===== src/rtl/loader_pkg.sv =====
// Shared types and constants for the instruction-memory loader.
// Holds the loader FSM state encoding, the default program-size and
// base-address parameters, and the byte/word packing widths.
package loader_pkg;

    localparam int unsigned BYTE_W = 8;
    localparam int unsigned WORD_W = 16;
    localparam int unsigned ADDR_W = 16;

    localparam int unsigned        DEF_MAX_WORDS = 256;
    localparam logic [ADDR_W-1:0]  DEF_BASE_ADDR = 16'h0000;

    typedef enum logic [2:0] {
        IDLE    = 3'd0,
        LEN_HI  = 3'd1,
        LEN_LO  = 3'd2,
        DATA_HI = 3'd3,
        DATA_LO = 3'd4,
        CSUM    = 3'd5,
        DONE    = 3'd6
    } state_e;

endpackage


===== src/rtl/loader_checksum.sv =====
// Running XOR over the data bytes of a load session.
// Ports:
//   clk, reset  - clock, synchronous active-high reset
//   clr_i       - restart the accumulator at the start of a session
//   en_i        - fold data_i into the accumulator this cycle
//   data_i      - accepted data byte
//   cmp_i       - received checksum byte
//   match_c_o   - combinational: accumulator equals cmp_i
module loader_checksum
    import loader_pkg::*;
(
    input  logic              clk,
    input  logic              reset,
    input  logic              clr_i,
    input  logic              en_i,
    input  logic [BYTE_W-1:0] data_i,
    input  logic [BYTE_W-1:0] cmp_i,
    output logic              match_c_o
);

    logic [BYTE_W-1:0] acc_q;

    // Accumulator: clear wins over accumulate
    always_ff @(posedge clk) begin
        if (reset) begin
            acc_q <= '0;
        end else if (clr_i) begin
            acc_q <= '0;
        end else if (en_i) begin
            acc_q <= acc_q ^ data_i;
        end
    end

    assign match_c_o = (acc_q == cmp_i);

endmodule


===== src/rtl/instr_mem_loader.sv =====
// Byte-stream program loader: receives a big-endian 16-bit word count,
// then that many big-endian 16-bit instruction words, and writes them to
// instruction memory starting at BASE_ADDR while holding the CPU.
// Optional trailing XOR checksum byte when LOADER_CHECKSUM_EN is defined.
// Ports:
//   clk, reset          - clock, synchronous active-high reset
//   load_start          - begin a session (honoured only in IDLE)
//   rx_valid/rx_data    - byte source; transfer when rx_valid & rx_ready
//   rx_ready            - loader accepts a byte this cycle
//   im_wren/im_address/im_data - instruction-memory write port
//   cpu_hold            - CPU held in reset while a session is active
//   load_done           - one-cycle pulse on successful completion
//   load_error          - sticky error, cleared by the next load_start
//   word_count          - words written in the current/last session
module instr_mem_loader
    import loader_pkg::*;
#(
    parameter int unsigned       MAX_WORDS = DEF_MAX_WORDS,
    parameter logic [ADDR_W-1:0] BASE_ADDR = DEF_BASE_ADDR
) (
    input  logic              clk,
    input  logic              reset,
    input  logic              load_start,
    input  logic              rx_valid,
    input  logic [BYTE_W-1:0] rx_data,
    output logic              rx_ready,
    output logic              im_wren,
    output logic [ADDR_W-1:0] im_address,
    output logic [WORD_W-1:0] im_data,
    output logic              cpu_hold,
    output logic              load_done,
    output logic              load_error,
    output logic [WORD_W-1:0] word_count
);

    localparam int unsigned        CNT_W       = WORD_W + 1;
    localparam logic [CNT_W-1:0]   MAX_WORDS_L = CNT_W'(MAX_WORDS);

`ifdef LOADER_CHECKSUM_EN
    localparam state_e END_ST = CSUM;
`else
    localparam state_e END_ST = DONE;
`endif

    state_e              state_q, state_d;
    logic [WORD_W-1:0]   len_q, len_d;
    logic [BYTE_W-1:0]   hi_byte_q, hi_byte_d;
    logic                wr_pend_q, wr_pend_d;
    logic [WORD_W-1:0]   word_count_q, word_count_d;
    logic [ADDR_W-1:0]   im_address_q, im_address_d;
    logic [WORD_W-1:0]   im_data_q, im_data_d;
    logic                im_wren_q, im_wren_d;
    logic                rx_ready_q, rx_ready_d;
    logic                cpu_hold_q, cpu_hold_d;
    logic                load_done_q, load_done_d;
    logic                load_error_q, load_error_d;

    logic                xfer_c;
    logic [WORD_W-1:0]   len_rx_c;

    assign xfer_c   = rx_valid & rx_ready_q;
    assign len_rx_c = {len_q[WORD_W-1:BYTE_W], rx_data};

`ifdef LOADER_CHECKSUM_EN
    logic csum_clr_c;
    logic csum_en_c;
    logic csum_match_c;

    assign csum_clr_c = (state_q == IDLE) & load_start;
    assign csum_en_c  = xfer_c & ((state_q == DATA_HI) | (state_q == DATA_LO));

    loader_checksum u_checksum (
        .clk       (clk),
        .reset     (reset),
        .clr_i     (csum_clr_c),
        .en_i      (csum_en_c),
        .data_i    (rx_data),
        .cmp_i     (rx_data),
        .match_c_o (csum_match_c)
    );
`endif

    // Next-state and registered-output logic
    always_comb begin
        state_d      = state_q;
        len_d        = len_q;
        hi_byte_d    = hi_byte_q;
        wr_pend_d    = wr_pend_q;
        word_count_d = word_count_q;
        im_address_d = im_address_q;
        im_data_d    = im_data_q;
        im_wren_d    = 1'b0;
        cpu_hold_d   = cpu_hold_q;
        load_done_d  = 1'b0;
        load_error_d = load_error_q;
        rx_ready_d   = 1'b0;

        case (state_q)
            IDLE: begin
                if (load_start) begin
                    state_d      = LEN_HI;
                    cpu_hold_d   = 1'b1;
                    word_count_d = '0;
                    load_error_d = 1'b0;
                end
            end
            LEN_HI: begin
                if (xfer_c) begin
                    len_d   = {rx_data, len_q[BYTE_W-1:0]};
                    state_d = LEN_LO;
                end
            end
            LEN_LO: begin
                if (xfer_c) begin
                    len_d = len_rx_c;
                    if ({1'b0, len_rx_c} > MAX_WORDS_L) begin
                        load_error_d = 1'b1;
                        cpu_hold_d   = 1'b0;
                        state_d      = IDLE;
                    end else if (len_rx_c == '0) begin
                        state_d = END_ST;
                    end else begin
                        state_d = DATA_HI;
                    end
                end
            end
            DATA_HI: begin
                if (xfer_c) begin
                    hi_byte_d = rx_data;
                    state_d   = DATA_LO;
                end
            end
            DATA_LO: begin
                if (wr_pend_q) begin
                    // Write cycle: word_count_q already holds the new count
                    wr_pend_d = 1'b0;
                    state_d   = (word_count_q < len_q) ? DATA_HI : END_ST;
                end else if (xfer_c) begin
                    im_data_d    = {hi_byte_q, rx_data};
                    im_address_d = BASE_ADDR + word_count_q;
                    im_wren_d    = 1'b1;
                    word_count_d = word_count_q + WORD_W'(1);
                    wr_pend_d    = 1'b1;
                end
            end
`ifdef LOADER_CHECKSUM_EN
            CSUM: begin
                if (xfer_c) begin
                    if (csum_match_c) begin
                        state_d = DONE;
                    end else begin
                        load_error_d = 1'b1;
                        cpu_hold_d   = 1'b0;
                        state_d      = IDLE;
                    end
                end
            end
`else
            CSUM: begin
                state_d = IDLE;
            end
`endif
            DONE: begin
                state_d = IDLE;
            end
            default: begin
                state_d = IDLE;
            end
        endcase

        // DONE is only ever entered from another state, so this fires once
        if (state_d == DONE) begin
            load_done_d = 1'b1;
            cpu_hold_d  = 1'b0;
        end

        rx_ready_d = (state_d == LEN_HI) | (state_d == LEN_LO) |
                     (state_d == DATA_HI) | (state_d == CSUM) |
                     ((state_d == DATA_LO) & ~wr_pend_d);
    end

    // State and output registers
    always_ff @(posedge clk) begin
        if (reset) begin
            state_q      <= IDLE;
            len_q        <= '0;
            hi_byte_q    <= '0;
            wr_pend_q    <= 1'b0;
            word_count_q <= '0;
            im_address_q <= '0;
            im_data_q    <= '0;
            im_wren_q    <= 1'b0;
            rx_ready_q   <= 1'b0;
            cpu_hold_q   <= 1'b0;
            load_done_q  <= 1'b0;
            load_error_q <= 1'b0;
        end else begin
            state_q      <= state_d;
            len_q        <= len_d;
            hi_byte_q    <= hi_byte_d;
            wr_pend_q    <= wr_pend_d;
            word_count_q <= word_count_d;
            im_address_q <= im_address_d;
            im_data_q    <= im_data_d;
            im_wren_q    <= im_wren_d;
            rx_ready_q   <= rx_ready_d;
            cpu_hold_q   <= cpu_hold_d;
            load_done_q  <= load_done_d;
            load_error_q <= load_error_d;
        end
    end

    assign rx_ready   = rx_ready_q;
    assign im_wren    = im_wren_q;
    assign im_address = im_address_q;
    assign im_data    = im_data_q;
    assign cpu_hold   = cpu_hold_q;
    assign load_done  = load_done_q;
    assign load_error = load_error_q;
    assign word_count = word_count_q;

endmodule


===== config.mk =====
export PLATFORM = ihp-sg13g2
export DESIGN_NAME = instr_mem_loader
export DESIGN_NICKNAME = d
export VERILOG_FILES = /design/src/rtl/loader_pkg.sv /design/src/rtl/loader_checksum.sv /design/src/rtl/instr_mem_loader.sv
export SDC_FILE = /design/constraint.sdc
export NUM_CORES = 1
export LEC_CHECK = 0
export ABC_AREA = 0
export BUFFER_PORTS_ARGS = -buffer_cell sg13g2_buf_4
export CELL_PAD_IN_SITES_DETAIL_PLACEMENT = 0
export CELL_PAD_IN_SITES_GLOBAL_PLACEMENT = 1
export CORE_UTILIZATION = 38
export DETAILED_ROUTE_END_ITERATION = 8
export GPL_TIMING_DRIVEN = 0
export PLACE_DENSITY_LB_ADDON = 0.1
export SLEW_MARGIN = 20
export SYNTH_ARGS = -nofsm -noshare
export SYNTH_HDL_FRONTEND = slang
export SYNTH_SLANG_ARGS = --single-unit

===== constraint.sdc =====
create_clock -name clk -period 1.71 [get_ports clk]
set_input_delay 0.0855 -clock clk [delete_from_list [all_inputs] [get_ports clk]]
set_output_delay 0.0855 -clock clk [all_outputs]
set_load 0.03 [all_outputs]

==> results.md, run 1 <==
* Result of the run: complete, but fails checks
* Violated checks: fanout limit
* Synth top area cells: sg13g2_dfrbpq_1 56%, sg13g2_nand2_1 12%, sg13g2_a21oi_1 9.0%, sg13g2_nor2_1 2.9%, sg13g2_xnor2_1 2.3%
* Post-synth top area share at 56.09%
* XOR/XNOR Fraction of Synth Area at 3.488%
* Final routed wire length divided by cell count at around 24 µm
* Warnings from Yosys at 1
* CTS sink count at 81
* Floorplan die area at 29390 µm²
* Post-synthesis cell count at 438
* Post-synth design cell area at roughly 7000 µm²
* Final ANT Viol Nets at 0
* Number of distinct library cells after synthesis at 30
* Post-Route WL at roughly 15000 µm
* Residual DRC count at 0
* Cell Pwr Density at 436.4 nW/µm²
* Startpoint-to-endpoint class of the critical path: flop to flop
* Final worst clock skew at roughly 3.3 ps
* Share of the yosys chip area belonging to registers at between 50% and 60%
* Maximum root-to-sink buffer count at 2
* Reg-to-reg setup timing slack at 160 ps
* Post-placement worst setup slack at -21.34 ps
* Dominant combinational cell family by area after synthesis: simple AND/OR/NAND/NOR gates
* Setup repair after global routing missed its margin: no
* Number of buffers created by CTS at 17
* Remaining global-route overflow at 0
* Worst Max-Slew Pin Slew at 342.3 ps
* Element type at the critical path end: flop
* Vias/cell at between 5 and 6
* Max FO, Critical Path at 8
* Setup violators final at 0
* Leading register cell type out of synthesis: sg13g2_dfrbpq_1
* Max-fanout violation count at 1
* Global router's overall resource usage at under 10%
* Number of nets at the end of the flow at 649
* H-tree lvl count at 4
* Worst path setup slack after routing at 158.6 ps
* Clock latency of the later-clocked register in the worst-skew pair at 330 ps
* Worst r2r src: state_q[1]
* Post-layout util at 52.50%
* Tapcells at 0
* Wire length of the first global-routing pass at 24570 µm
* Worst min-delay path endpoint: len_q[0]
* Global placement routability congestion at around 0.52
* Number of register bits inferred by synthesis at 81
* TritonCTS clock tree: done
* Data required time at the worst endpoint at roughly 1900 ps
* Final number of hold-violating endpoints at 0
* Design area at 9435 µm²
* Static power due to leakage at 577.8 nW
* Sort of element at the start of the critical path: flop
* Worst Hold Class: primary input to flop
* End of the worst register-to-register path: im_address[3]
* Commonest non-fill, non-tap cell in the layout: sg13g2_nand2_1
* Largest net degree at the start of global routing at 17
* Hold Path Origin: rx_valid
* Clock transition at the registers of the reported paths at about 40 ps
* Overall die height at between 150 and 200 µm
* Master cell of the clock root buffer: sg13g2_buf_4
* Minimum hold slack at 122.9 ps
* Post-synthesis mux area share at 0.2565%
* Diode count at 0
* Simple logic cell fraction of the synthesized area at 23.98%
* Worst-case reg-to-reg path depth at 10
* Final worst path period need at around 1600 ps
* Via count of the first global-routing pass at 3627
* Core box area at 17970 µm²
* Fmax achieved at 0.6446 GHz
* Antenna violations before repair at 0
* Fraction of layout cells with a size suffix above 1 at 14.92%
* Compound-Gate Fraction of Synth Area at approximately an eighth
* Commonest cells after routing, fill and taps aside: 115 x sg13g2_nand2_1, 81 x sg13g2_dfrbpq_1, 81 x sg13g2_tiehi
* Tot Pwr at between 0.004 and 0.005 W
* Placed inst area at between 8000 and 9000 µm²
* Final number of max-transition violations at 0
* Vias at roughly 3400
* Buffers added on ports at 64
* Initial core utilization at between 30% and 40%
* Top-level port count at between 60 and 70
* VDD IR max at 14.81 mV
* First-pass detailed-route iteration total at 4
* Die X-Extent at 171.4 µm
* Number of instances on the worst hold path at 5
* Yosys top cell by area: sg13g2_dfrbpq_1
* Iteration-0 DRC count of the detailed router at about 210
* Slew HR at 86.35%
* Num rows at 35
* Fraction of the cycle the final worst path needs at 90.72%
* Syn Area/Cell at 16.15 µm²
* Endpoint arrival time on the critical path at 1750 ps
* Fillers at 1051
* Number of violations of the max-capacitance limit at 0
* Area delta synth->final at 33.37%
* DP HPWL at 11980 µm
==> kinds of logic after synthesis <==
kind of cell,after synthesis
simple gates,209
xor+xnor,17
other cells,1
mux,1
flops,81
compound gates,95
buf+inv,34
==> routing by layer <==
metal   global-route usage, %  wire length (µm)  up-vias  share of wire (%)
Metal3                  11.97              6927       46                 45
Metal4                 0.2950               270        0                1.8
Metal1                      -                 -     1867                  -
Metal2                  18.48              8226     1523                 53
Metal5                      0                 0        -                  0
==> cell usage after synthesis (all sizes together) (5+ instances only) <==
cell    count
a21oi      70
buf        23
dfrbpq     81
inv        11
nand2     115
nand2b     17
nand3      11
nand4       9
nor2       30
nor2b       6
nor3        5
o21ai      16
xnor2      11
xor2        6
==> sequential cells by signal, summed over array words and instances (netlist names) <==
signal	cells
wr_pend_q	1
rx_ready	1
im_address	16
im_wren	1
im_data	16
load_error	1
cpu_hold	1
len_q	16
state_q	3
load_done	1
word_count	16
hi_byte_q	8
==> critical path: stages, from the launching register on <==
cell and delay (ps):
sg13g2_dfrbpq_1 180, sg13g2_buf_2 80, sg13g2_buf_1 130, sg13g2_or2_1 170, sg13g2_nor3_1 110, sg13g2_buf_1 160, sg13g2_buf_4 170, sg13g2_buf_1 120
sg13g2_buf_2 140, sg13g2_nand2_1 70, sg13g2_a21oi_1 80
==> timing repair <==
action	CTS	global route
endpoints found under the hold margin	32	0
setup endpoints to repair	17	27
pin swaps	0	1
resized for setup	1	7
hold buffers	10	0
setup buffers	0	2
==> worst max path at each step <==
stage / startpoint / endpoint / slack, ps / cells after the start
finish: state_q[1] / im_address[3] / 160 / 10
global route: state_q[1] / im_address[3] / 20 / 10
CTS: state_q[1] / im_data[11] / 70 / 10
detailed placement: state_q[1] / im_data[11] / -20 / 10
global placement: word_count[1] / rx_ready / 120 / 7
floorplan: rx_ready / word_count[15] / 360 / 8
==> layout make-up <==
type / count / area [µm²] / area share [%]
Inverter: 11 / 59.88 / 0.6346
Clock buffer: 17 / 391.9 / 4.154
Timing Repair Buffer: 100 / 1299 / 13.77
Clock inverter: 15 / 81.65 / 0.8654
Sequential cell: 81 / 3968 / 42.06
Multi-Input combinational cell: 322 / 2867 / 30.38
Buffer: 23 / 179.6 / 1.904
Tie cell: 81 / 587.9 / 6.231
==> report_power, final <==
group / switching (W) / internal [W]
registers: 0.0000177 / 0.00260
clock network: 0.000536 / 0.000731
logic: 0.000144 / 0.0000877
total: 0.000698 / 0.00342
==> metrics by stage <==
stage | setup TNS [ps] | instances
finish | 0 | 650
global route | 0 | 650
CTS | 0 | 648
detailed placement | -106.9 | 606
global placement | 0 | 582
floorplan | 0 | 518
Power figures use the tool's default switching activity.
==> run 2, diff against run 1 <==
--- a/config.mk
+++ b/config.mk
@@ -13,6 +13,7 @@
 export DETAILED_ROUTE_END_ITERATION = 8
 export GPL_TIMING_DRIVEN = 0
 export PLACE_DENSITY_LB_ADDON = 0.1
+export REMOVE_ABC_BUFFERS = 1
 export SLEW_MARGIN = 20
 export SYNTH_ARGS = -nofsm -noshare
 export SYNTH_HDL_FRONTEND = slang
==> run 2 against run 1 <==
The run still ends with fanout limit unresolved. Power down 0.23%. Register-to-register slack worse by 70 ps. Worst setup slack got worse by 68 ps. Critical path depth up 1. Sequential cell count unchanged. Cell count shrank 1.4%. Final area decreased by 0.69%. Non-clock buffer count down 9. Sequential power is essentially flat. Wire length down 5.1%. First-iteration DRC count down 25%. Largest power group unchanged.
==> results.md, run 2 (synthesized netlist as in run 1, its figures left out) <==
* Setup repair after global routing missed its margin: no
* Global placement routability congestion at 0.4759 (-8.3%)
* CTS sink count at 81 (unchanged)
* Data required time at the worst endpoint at 1920 ps (about the same)
* Max FO, Critical Path at 8 (unchanged)
* TritonCTS clock tree: done
* Static power due to leakage at 577.5 nW (about the same)
* Fmax achieved at 0.6174 GHz (-4.2%)
* Remaining global-route overflow at 0 (unchanged)
* Final worst clock skew at 10.47 ps (+7.191 ps)
* Placed inst area at 8644 µm² (-1.3%)
* Number of buffers created by CTS at 17 (unchanged)
* Result of the run: complete, but fails checks
* Number of nets at the end of the flow at 640 (-1.4%)
* Number of instances on the worst hold path at 4 (-1)
* Grt Metal2 use at 18.09% (-0.39 points)
* Iteration-0 DRC count of the detailed router at 155 (-25%)
* Cell Pwr Density at 438.4 nW/µm² (+0.46%)
* Vias/cell at 5.270 (-0.31%)
* Setup violators final at 0 (unchanged)
* Design area at 9370 µm² (-0.69%)
* Area delta synth->final at 32.44%
* Worst r2r src: state_q[2]
* Final number of max-transition violations at 0 (unchanged)
* Setup TNS at 0 ps (unchanged)
* Num rows at 35 (unchanged)
* Fillers at 1075 (+2.3%)
* Clock latency of the later-clocked register in the worst-skew pair at 340 ps (about the same)
* Commonest cells after routing, fill and taps aside: 114 x sg13g2_nand2_1, 81 x sg13g2_dfrbpq_1, 81 x sg13g2_tiehi
* Post-Route WL at 14640 µm (-5.1%)
* Reg-to-reg setup timing slack at 90 ps (-70 ps)
* Diode count at 0 (unchanged)
* Worst Max-Slew Pin Slew at 381.8 ps (+39.49 ps)
* Residual DRC count at 0 (unchanged)
* Slew HR at 84.77% (-1.6 points)
* Metal4 Use GR at 0% (-0.30 points)
* Worst min-delay path endpoint: len_q[5]
* Area of combinational cells with multiple inputs at 2870 µm² (+0.13%)
* Global router's overall resource usage at 7.137% (-0.38 points)
* Final routed wire length divided by cell count at 22.85 µm (-3.7%)
* Final number of hold-violating endpoints at 0 (unchanged)
* Maximum root-to-sink buffer count at 2 (unchanged)
* Master cell of the clock root buffer: sg13g2_buf_4
* Commonest non-fill, non-tap cell in the layout: sg13g2_nand2_1
* Antenna violations before repair at 0 (unchanged)
* Overall die height at 171.4 µm (unchanged)
* Final worst path period need at 1620 ps (+68.42 ps)
* Tapcells at 0 (unchanged)
* Endpoint arrival time on the critical path at 1830 ps (+80 ps)
* Vias at 3378 (-1.7%)
* Worst-case reg-to-reg path depth at 11 (+1)
* First-pass detailed-route iteration total at 4 (unchanged)
* Most used routing layer in global routing: Metal2
* Minimum hold slack at 64.10 ps (-58.82 ps)
* Top-level port count at 65 (unchanged)
* Hold Path Origin: rx_valid
* Sort of element at the start of the critical path: flop
* H-tree lvl count at 4 (unchanged)
* Startpoint-to-endpoint class of the critical path: flop to flop
* Element type at the critical path end: flop
* Max-fanout violation count at 1 (unchanged)
* Fraction of the cycle the final worst path needs at 94.72% (+4.0 points)
* Die X-Extent at 171.4 µm (unchanged)
* Number of violations of the max-capacitance limit at 0 (unchanged)
* Storage cell area at 3968 µm² (unchanged)
* Fraction of layout cells with a size suffix above 1 at 14.51% (-0.41 points)
* DP HPWL at 11330 µm (-5.4%)
* Metal3 demand-to-capacity share in global routing at 11.17% (-0.80 points)
* Initial core utilization at 39.36% (unchanged)
* Floorplan die area at 29390 µm² (unchanged)
* Violated checks: fanout limit
* Wire length of the first global-routing pass at 23400 µm (-4.7%)
* End of the worst register-to-register path: word_count[14]
* Worst Hold Class: primary input to flop
* Via count of the first global-routing pass at 3484 (-3.9%)
* Buffers added on ports at 64 (unchanged)
* Largest net degree at the start of global routing at 17 (unchanged)
* Final ANT Viol Nets at 0 (unchanged)
* VDD IR max at 8.134 mV (-45%)
* Clock transition at the registers of the reported paths at 40 ps (about the same)
* Core box area at 17970 µm² (unchanged)
run 2: changes by cell type in the layout (fill, tap and decap cells not counted):
cell,change
sg13g2_nand2_1,-1
sg13g2_buf_1,-2
sg13g2_buf_8,+2
sg13g2_buf_2,-6
sg13g2_buf_4,-1
sg13g2_dlygate4sd3_1,-2
sg13g2_nand2_2,+1
run 2: area by class of cell:
| class | instances | share of cell area (%) |
|---|---|---|
| clock inverter | 15 | 0.8714 |
| multi-input combinational | 322 | 30.64 |
| tie | 81 | 6.274 |
| timing repair buffer | 114 | 15.05 |
| inverter | 11 | 0.6390 |
| sequential | 81 | 42.35 |
| clock buffer | 17 | 4.183 |
run 2: repair_timing:
action | in CTS | in global routing
pin swaps | 2 | 6
gates resized for setup | 6 | 6
setup buffers | 1 | 8
hold endpoints to repair | 32 | 0
endpoints found under the setup margin | 28 | 19
hold buffers | 8 | 0
run 2: worst max-delay path: stages, from the launching register on:
cell and delay (ps):
sg13g2_dfrbpq_1 200, sg13g2_buf_8 100, sg13g2_nand2b_1 80, sg13g2_or4_1 290, sg13g2_buf_8 110, sg13g2_buf_4 90
sg13g2_a21o_2 160, sg13g2_nor3_2 150, sg13g2_buf_1 100, sg13g2_nand2_1 60, sg13g2_xor2_1 110, sg13g2_nor2_1 50
run 2: layer usage:
metal / wire length [µm] / part of all wire, %
Metal5: 0 / 0
Metal4: 166 / 1.1
Metal3: 6426 / 44
Metal2: 8051 / 55
run 2: how the worst max path moves through the flow:
stage,startpoint,to,slack (ps),depth (start not counted)
final,state_q[2],word_count[14],90,11
after global routing,state_q[2],word_count[14],6,11
after CTS,state_q[2],word_count[12],8,10
after detailed placement,state_q[2],word_count[15],-260,10
after global placement,state_q[2],word_count[4],-1680,6
after floorplan,state_q[2],word_count[4],-520,6
run 2: power breakdown:
part	switching, W	internal [W]
sequential	0.0000202	0.00260
combinational	0.000137	0.0000824
clock	0.000535	0.000732
run 2: stage by stage:
step / total power, W / worst slack (ps) / instances / utilization (%)
after detailed placement: 0.002851 / -263.9 / 592 / 48.10
final: 0.004108 / 90.22 / 641 / 52.14
after CTS: 0.004136 / 7.704 / 633 / 51.62
after global routing: 0.004253 / 5.779 / 641 / 52.14
after floorplan: 0.002750 / -519.6 / 495 / -
after global placement: 0.002832 / -1676 / 559 / 46.76
==> run 3, diff against run 2 <==
--- a/config.mk
+++ b/config.mk
@@ -14,7 +14,7 @@
 export GPL_TIMING_DRIVEN = 0
 export PLACE_DENSITY_LB_ADDON = 0.1
 export REMOVE_ABC_BUFFERS = 1
-export SLEW_MARGIN = 20
+export SETUP_SLACK_MARGIN = 0.3
 export SYNTH_ARGS = -nofsm -noshare
 export SYNTH_HDL_FRONTEND = slang
 export SYNTH_SLANG_ARGS = --single-unit
==> constraint.sdc (replaced) <==
create_clock -name clk -period 1.6 [get_ports clk]
set_input_delay 0.08 -clock clk [delete_from_list [all_inputs] [get_ports clk]]
set_output_delay 0.08 -clock clk [all_outputs]
set_load 0.03 [all_outputs]
==> run 3 against run 2 <==
The flow still finishes with violations (fanout limit). First-iteration DRC count increased by 25%. Count of clock-buffer cells in the layout unchanged. Global-route usage increased by 0.22 points. Via count increased by 4.1%. Sequential share of layout area decreased by 2.9 points. Hold slack about the same. Worst setup slack got worse by 57 ps. Combinational power increased by 19%. Register-to-register slack got worse by 60 ps. Sequential power increased by 7%. Fmax increased by 3.4%. Critical path depth increased by 7. Critical endpoint is now rx_ready.
==> results.md, run 3 (synthesized netlist as in run 1, its figures left out) <==
* Minimum hold slack at 64.26 ps (+0.1649 ps)
* Post-placement worst setup slack at -373.9 ps (-110.0 ps)
* Relative contribution of the clock network to total power at 30.7% (-0.2 points)
* Setup violators final at 0 (unchanged)
* Clock transition at the registers of the reported paths at 30 ps (about the same)
* Slew HR at 88.44% (+3.7 points)
* Post-Route WL at 15550 µm (+6.2%)
* Element type at the critical path end: flop
* Max-fanout violation count at 1 (unchanged)
* Core box area at 17970 µm² (unchanged)
* Residual DRC count at 0 (unchanged)
* Cell with the largest stage delay on the worst path: sg13g2_dfrbpq_2
* Largest net degree at the start of global routing at 17 (unchanged)
* Sort of element at the start of the critical path: flop
* Buffering stage count on the worst path with inverters included at 14 (+10)
* Top-level port count at 65 (unchanged)
* DP HPWL at 11330 µm (unchanged)
* Net switching power at 0.0007552 W (+9.1%)
* Number of nets at the end of the flow at 670 (+4.7%)
* Tapcells at 0 (unchanged)
* Result of the run: complete, but fails checks
* Placed inst area at 8644 µm² (unchanged)
* Static power due to leakage at 550.6 nW (-4.7%)
* Antenna violations before repair at 0 (unchanged)
* Part of the power in registers at 63.4% (-0.4 points)
* CTS sink count at 81 (unchanged)
* H-tree lvl count at 4 (unchanged)
* Sw Ratio at 17.06% (+0.21 points)
* Gate family responsible for the most delay along the worst path: buffers and inverters
* Initial core utilization at 39.36% (unchanged)
* CP peak stage delay at 200 ps (-90 ps)
* Worst Max-Slew Pin Slew at 289.8 ps (-92.04 ps)
* Commonest non-fill, non-tap cell in the layout: sg13g2_nand2_1
* Commonest cells after routing, fill and taps aside: 104 x sg13g2_nand2_1, 81 x sg13g2_tiehi, 77 x sg13g2_dfrbpq_1
* Cell Pwr Density at 439.1 nW/µm² (+0.16%)
* Post-layout util at 56.08% (+3.9 points)
* Diode count at 0 (unchanged)
* Master cell of the clock root buffer: sg13g2_buf_4
* Iteration-0 DRC count of the detailed router at 193 (+25%)
* Overall die height at 171.4 µm (unchanged)
* Final ANT Viol Nets at 0 (unchanged)
* Setup repair after global routing missed its margin: yes
* Remaining global-route overflow at 0 (unchanged)
* Fraction of the cycle the final worst path needs at 97.95% (+3.2 points)
* Final worst path period need at 1567 ps (-52.66 ps)
* Reg-to-reg setup timing slack at 30 ps (-60 ps)
* Fraction of layout cells with a size suffix above 1 at 21.91% (+7.4 points)
* Max FO, Critical Path at 3 (-5)
* Global router's overall resource usage at 7.356% (+0.22 points)
* Fmax achieved at 0.6381 GHz (+3.4%)
* Startpoint-to-endpoint class of the critical path: flop to flop
* Endpoint arrival time on the critical path at 1780 ps (-50 ps)
* Combinational cell fraction of total power at 5.9% (+0.6 points)
* TritonCTS clock tree: done
* Area delta synth->final at 42.47%
* Global placement routability congestion at 0.4759 (unchanged)
* First-pass detailed-route iteration total at 4 (unchanged)
* Floorplan die area at 29390 µm² (unchanged)
* Worst Hold Class: primary input to flop
* Wire length of the first global-routing pass at 24180 µm (+3.4%)
* Worst path setup slack after routing at 32.88 ps (-57.34 ps)
* Violated checks: fanout limit
* Ordered cell list for the critical path: buf_8, nand2b_1, buf_1, buf_1, buf_2, buf_2, buf_2, buf_2, buf_2, buf_1, buf_2, nor2_2, buf_1, buf_1, buf_1, buf_1, a21oi_2, a21oi_1
* Final number of max-transition violations at 0 (unchanged)
* Number of violations of the max-capacitance limit at 0 (unchanged)
* Setup TNS at 0 ps (unchanged)
* Most used cell, CP: sg13g2_buf_1
* Design area at 10080 µm² (+7.6%)
* Vias at 3518 (+4.1%)
* Die X-Extent at 171.4 µm (unchanged)
* Data required time at the worst endpoint at 1810 ps (-110 ps)
* Vias/cell at 5.243 (-0.51%)
* VDD IR max at 5.088 mV (-37%)
* Number of buffers created by CTS at 17 (unchanged)
* Internal Pwr Total at 0.003670 W (+7.5%)
* Final worst clock skew at 9.187 ps (-1.280 ps)
* Final routed wire length divided by cell count at 23.17 µm (+1.4%)
* Num rows at 35 (unchanged)
* Maximum root-to-sink buffer count at 2 (unchanged)
* Clock latency of the later-clocked register in the worst-skew pair at 340 ps (about the same)
* Final number of hold-violating endpoints at 0 (unchanged)
* Via count of the first global-routing pass at 3599 (+3.3%)
* Buffers added on ports at 64 (unchanged)
## run 3: changes by cell type in the layout (fill, tap and decap cells not counted)
| cell | delta |
|---|---|
| sg13g2_buf_2 | +11 |
| sg13g2_nand2_2 | +10 |
| sg13g2_buf_1 | +3 |
| sg13g2_nor2_2 | +4 |
| sg13g2_a21oi_2 | +9 |
| sg13g2_buf_16 | +6 |
| sg13g2_buf_8 | +7 |
| sg13g2_buf_4 | +3 |
| sg13g2_a21oi_1 | -9 |
| sg13g2_nand2_1 | -10 |
| sg13g2_dfrbpq_2 | +4 |
| sg13g2_dfrbpq_1 | -4 |
| sg13g2_nor2_1 | -4 |
## run 3: through the flow
step                      cells  power [W]
after detailed placement    592   0.003047
after CTS                   662   0.004442
after global placement      559   0.003027
final                       671   0.004426
after global routing        671   0.004580
after floorplan             495   0.002939
## run 3: final timing paths
check / startpoint / end / depth (start not counted)
setup / recovery: state_q[2] / rx_ready / 18
hold / removal: rx_valid / len_q[5] / 4
setup reg to reg: state_q[2] / rx_ready / 18
hold reg to reg: im_address[14] / im_address[14] / 2
## run 3: final cells by class
| type | count | area, µm² |
|---|---|---|
| Clock buffer | 17 | 391.9 |
| Clock inverter | 15 | 81.65 |
| Multi-Input combinational cell | 322 | 2970 |
| Inverter | 11 | 59.88 |
| Fill cell | 1033 | 7893 |
| Timing Repair Buffer | 144 | 2012 |
| Tie cell | 81 | 587.9 |
| Sequential cell | 81 | 3975 |
## run 3: worst reg2reg max path, stage delays in order, from the launching register on
cell and delay [ps]:
sg13g2_dfrbpq_2 200, sg13g2_buf_8 70, sg13g2_nand2b_1 60, sg13g2_buf_1 70, sg13g2_buf_1 70, sg13g2_buf_2 70, sg13g2_buf_2 70, sg13g2_buf_2 70
sg13g2_buf_2 70, sg13g2_buf_2 70, sg13g2_buf_1 60, sg13g2_buf_2 70, sg13g2_nor2_2 60, sg13g2_buf_1 80, sg13g2_buf_1 70, sg13g2_buf_1 60
sg13g2_buf_1 70, sg13g2_a21oi_2 80, sg13g2_a21oi_1 80
## run 3: power by group through the flow
stage / clock network [W] / logic (W) / registers (W)
after floorplan: 0 / 0.000101 / 0.00284
after global placement: 0 / 0.000194 / 0.00283
after detailed placement: 0 / 0.000217 / 0.00283
after CTS: 0.00139 / 0.000250 / 0.00280
after global routing: 0.00149 / 0.000287 / 0.00280
final: 0.00136 / 0.000261 / 0.00280
## run 3: per-layer routing
metal | global-route usage, % | up-vias | part of all wire [%] | routed length, µm
Metal1 | - | 1912 | - | -
Metal5 | 0 | - | 0 | 0
Metal2 | 18.88 | 1545 | 56 | 8653
Metal4 | 0 | 0 | 2.0 | 314
Metal3 | 11.33 | 61 | 42 | 6581
## run 3: what timing repair did
| item | 4_1_cts | 5_1_grt |
|---|---|---|
| resized for setup | 35 | 54 |
| setup buffers | 30 | 9 |
| endpoints found under the setup margin | 55 | 38 |
| pin swaps | 15 | 13 |
| hold endpoints to repair | 32 | 0 |
| hold buffers | 8 | 0 |
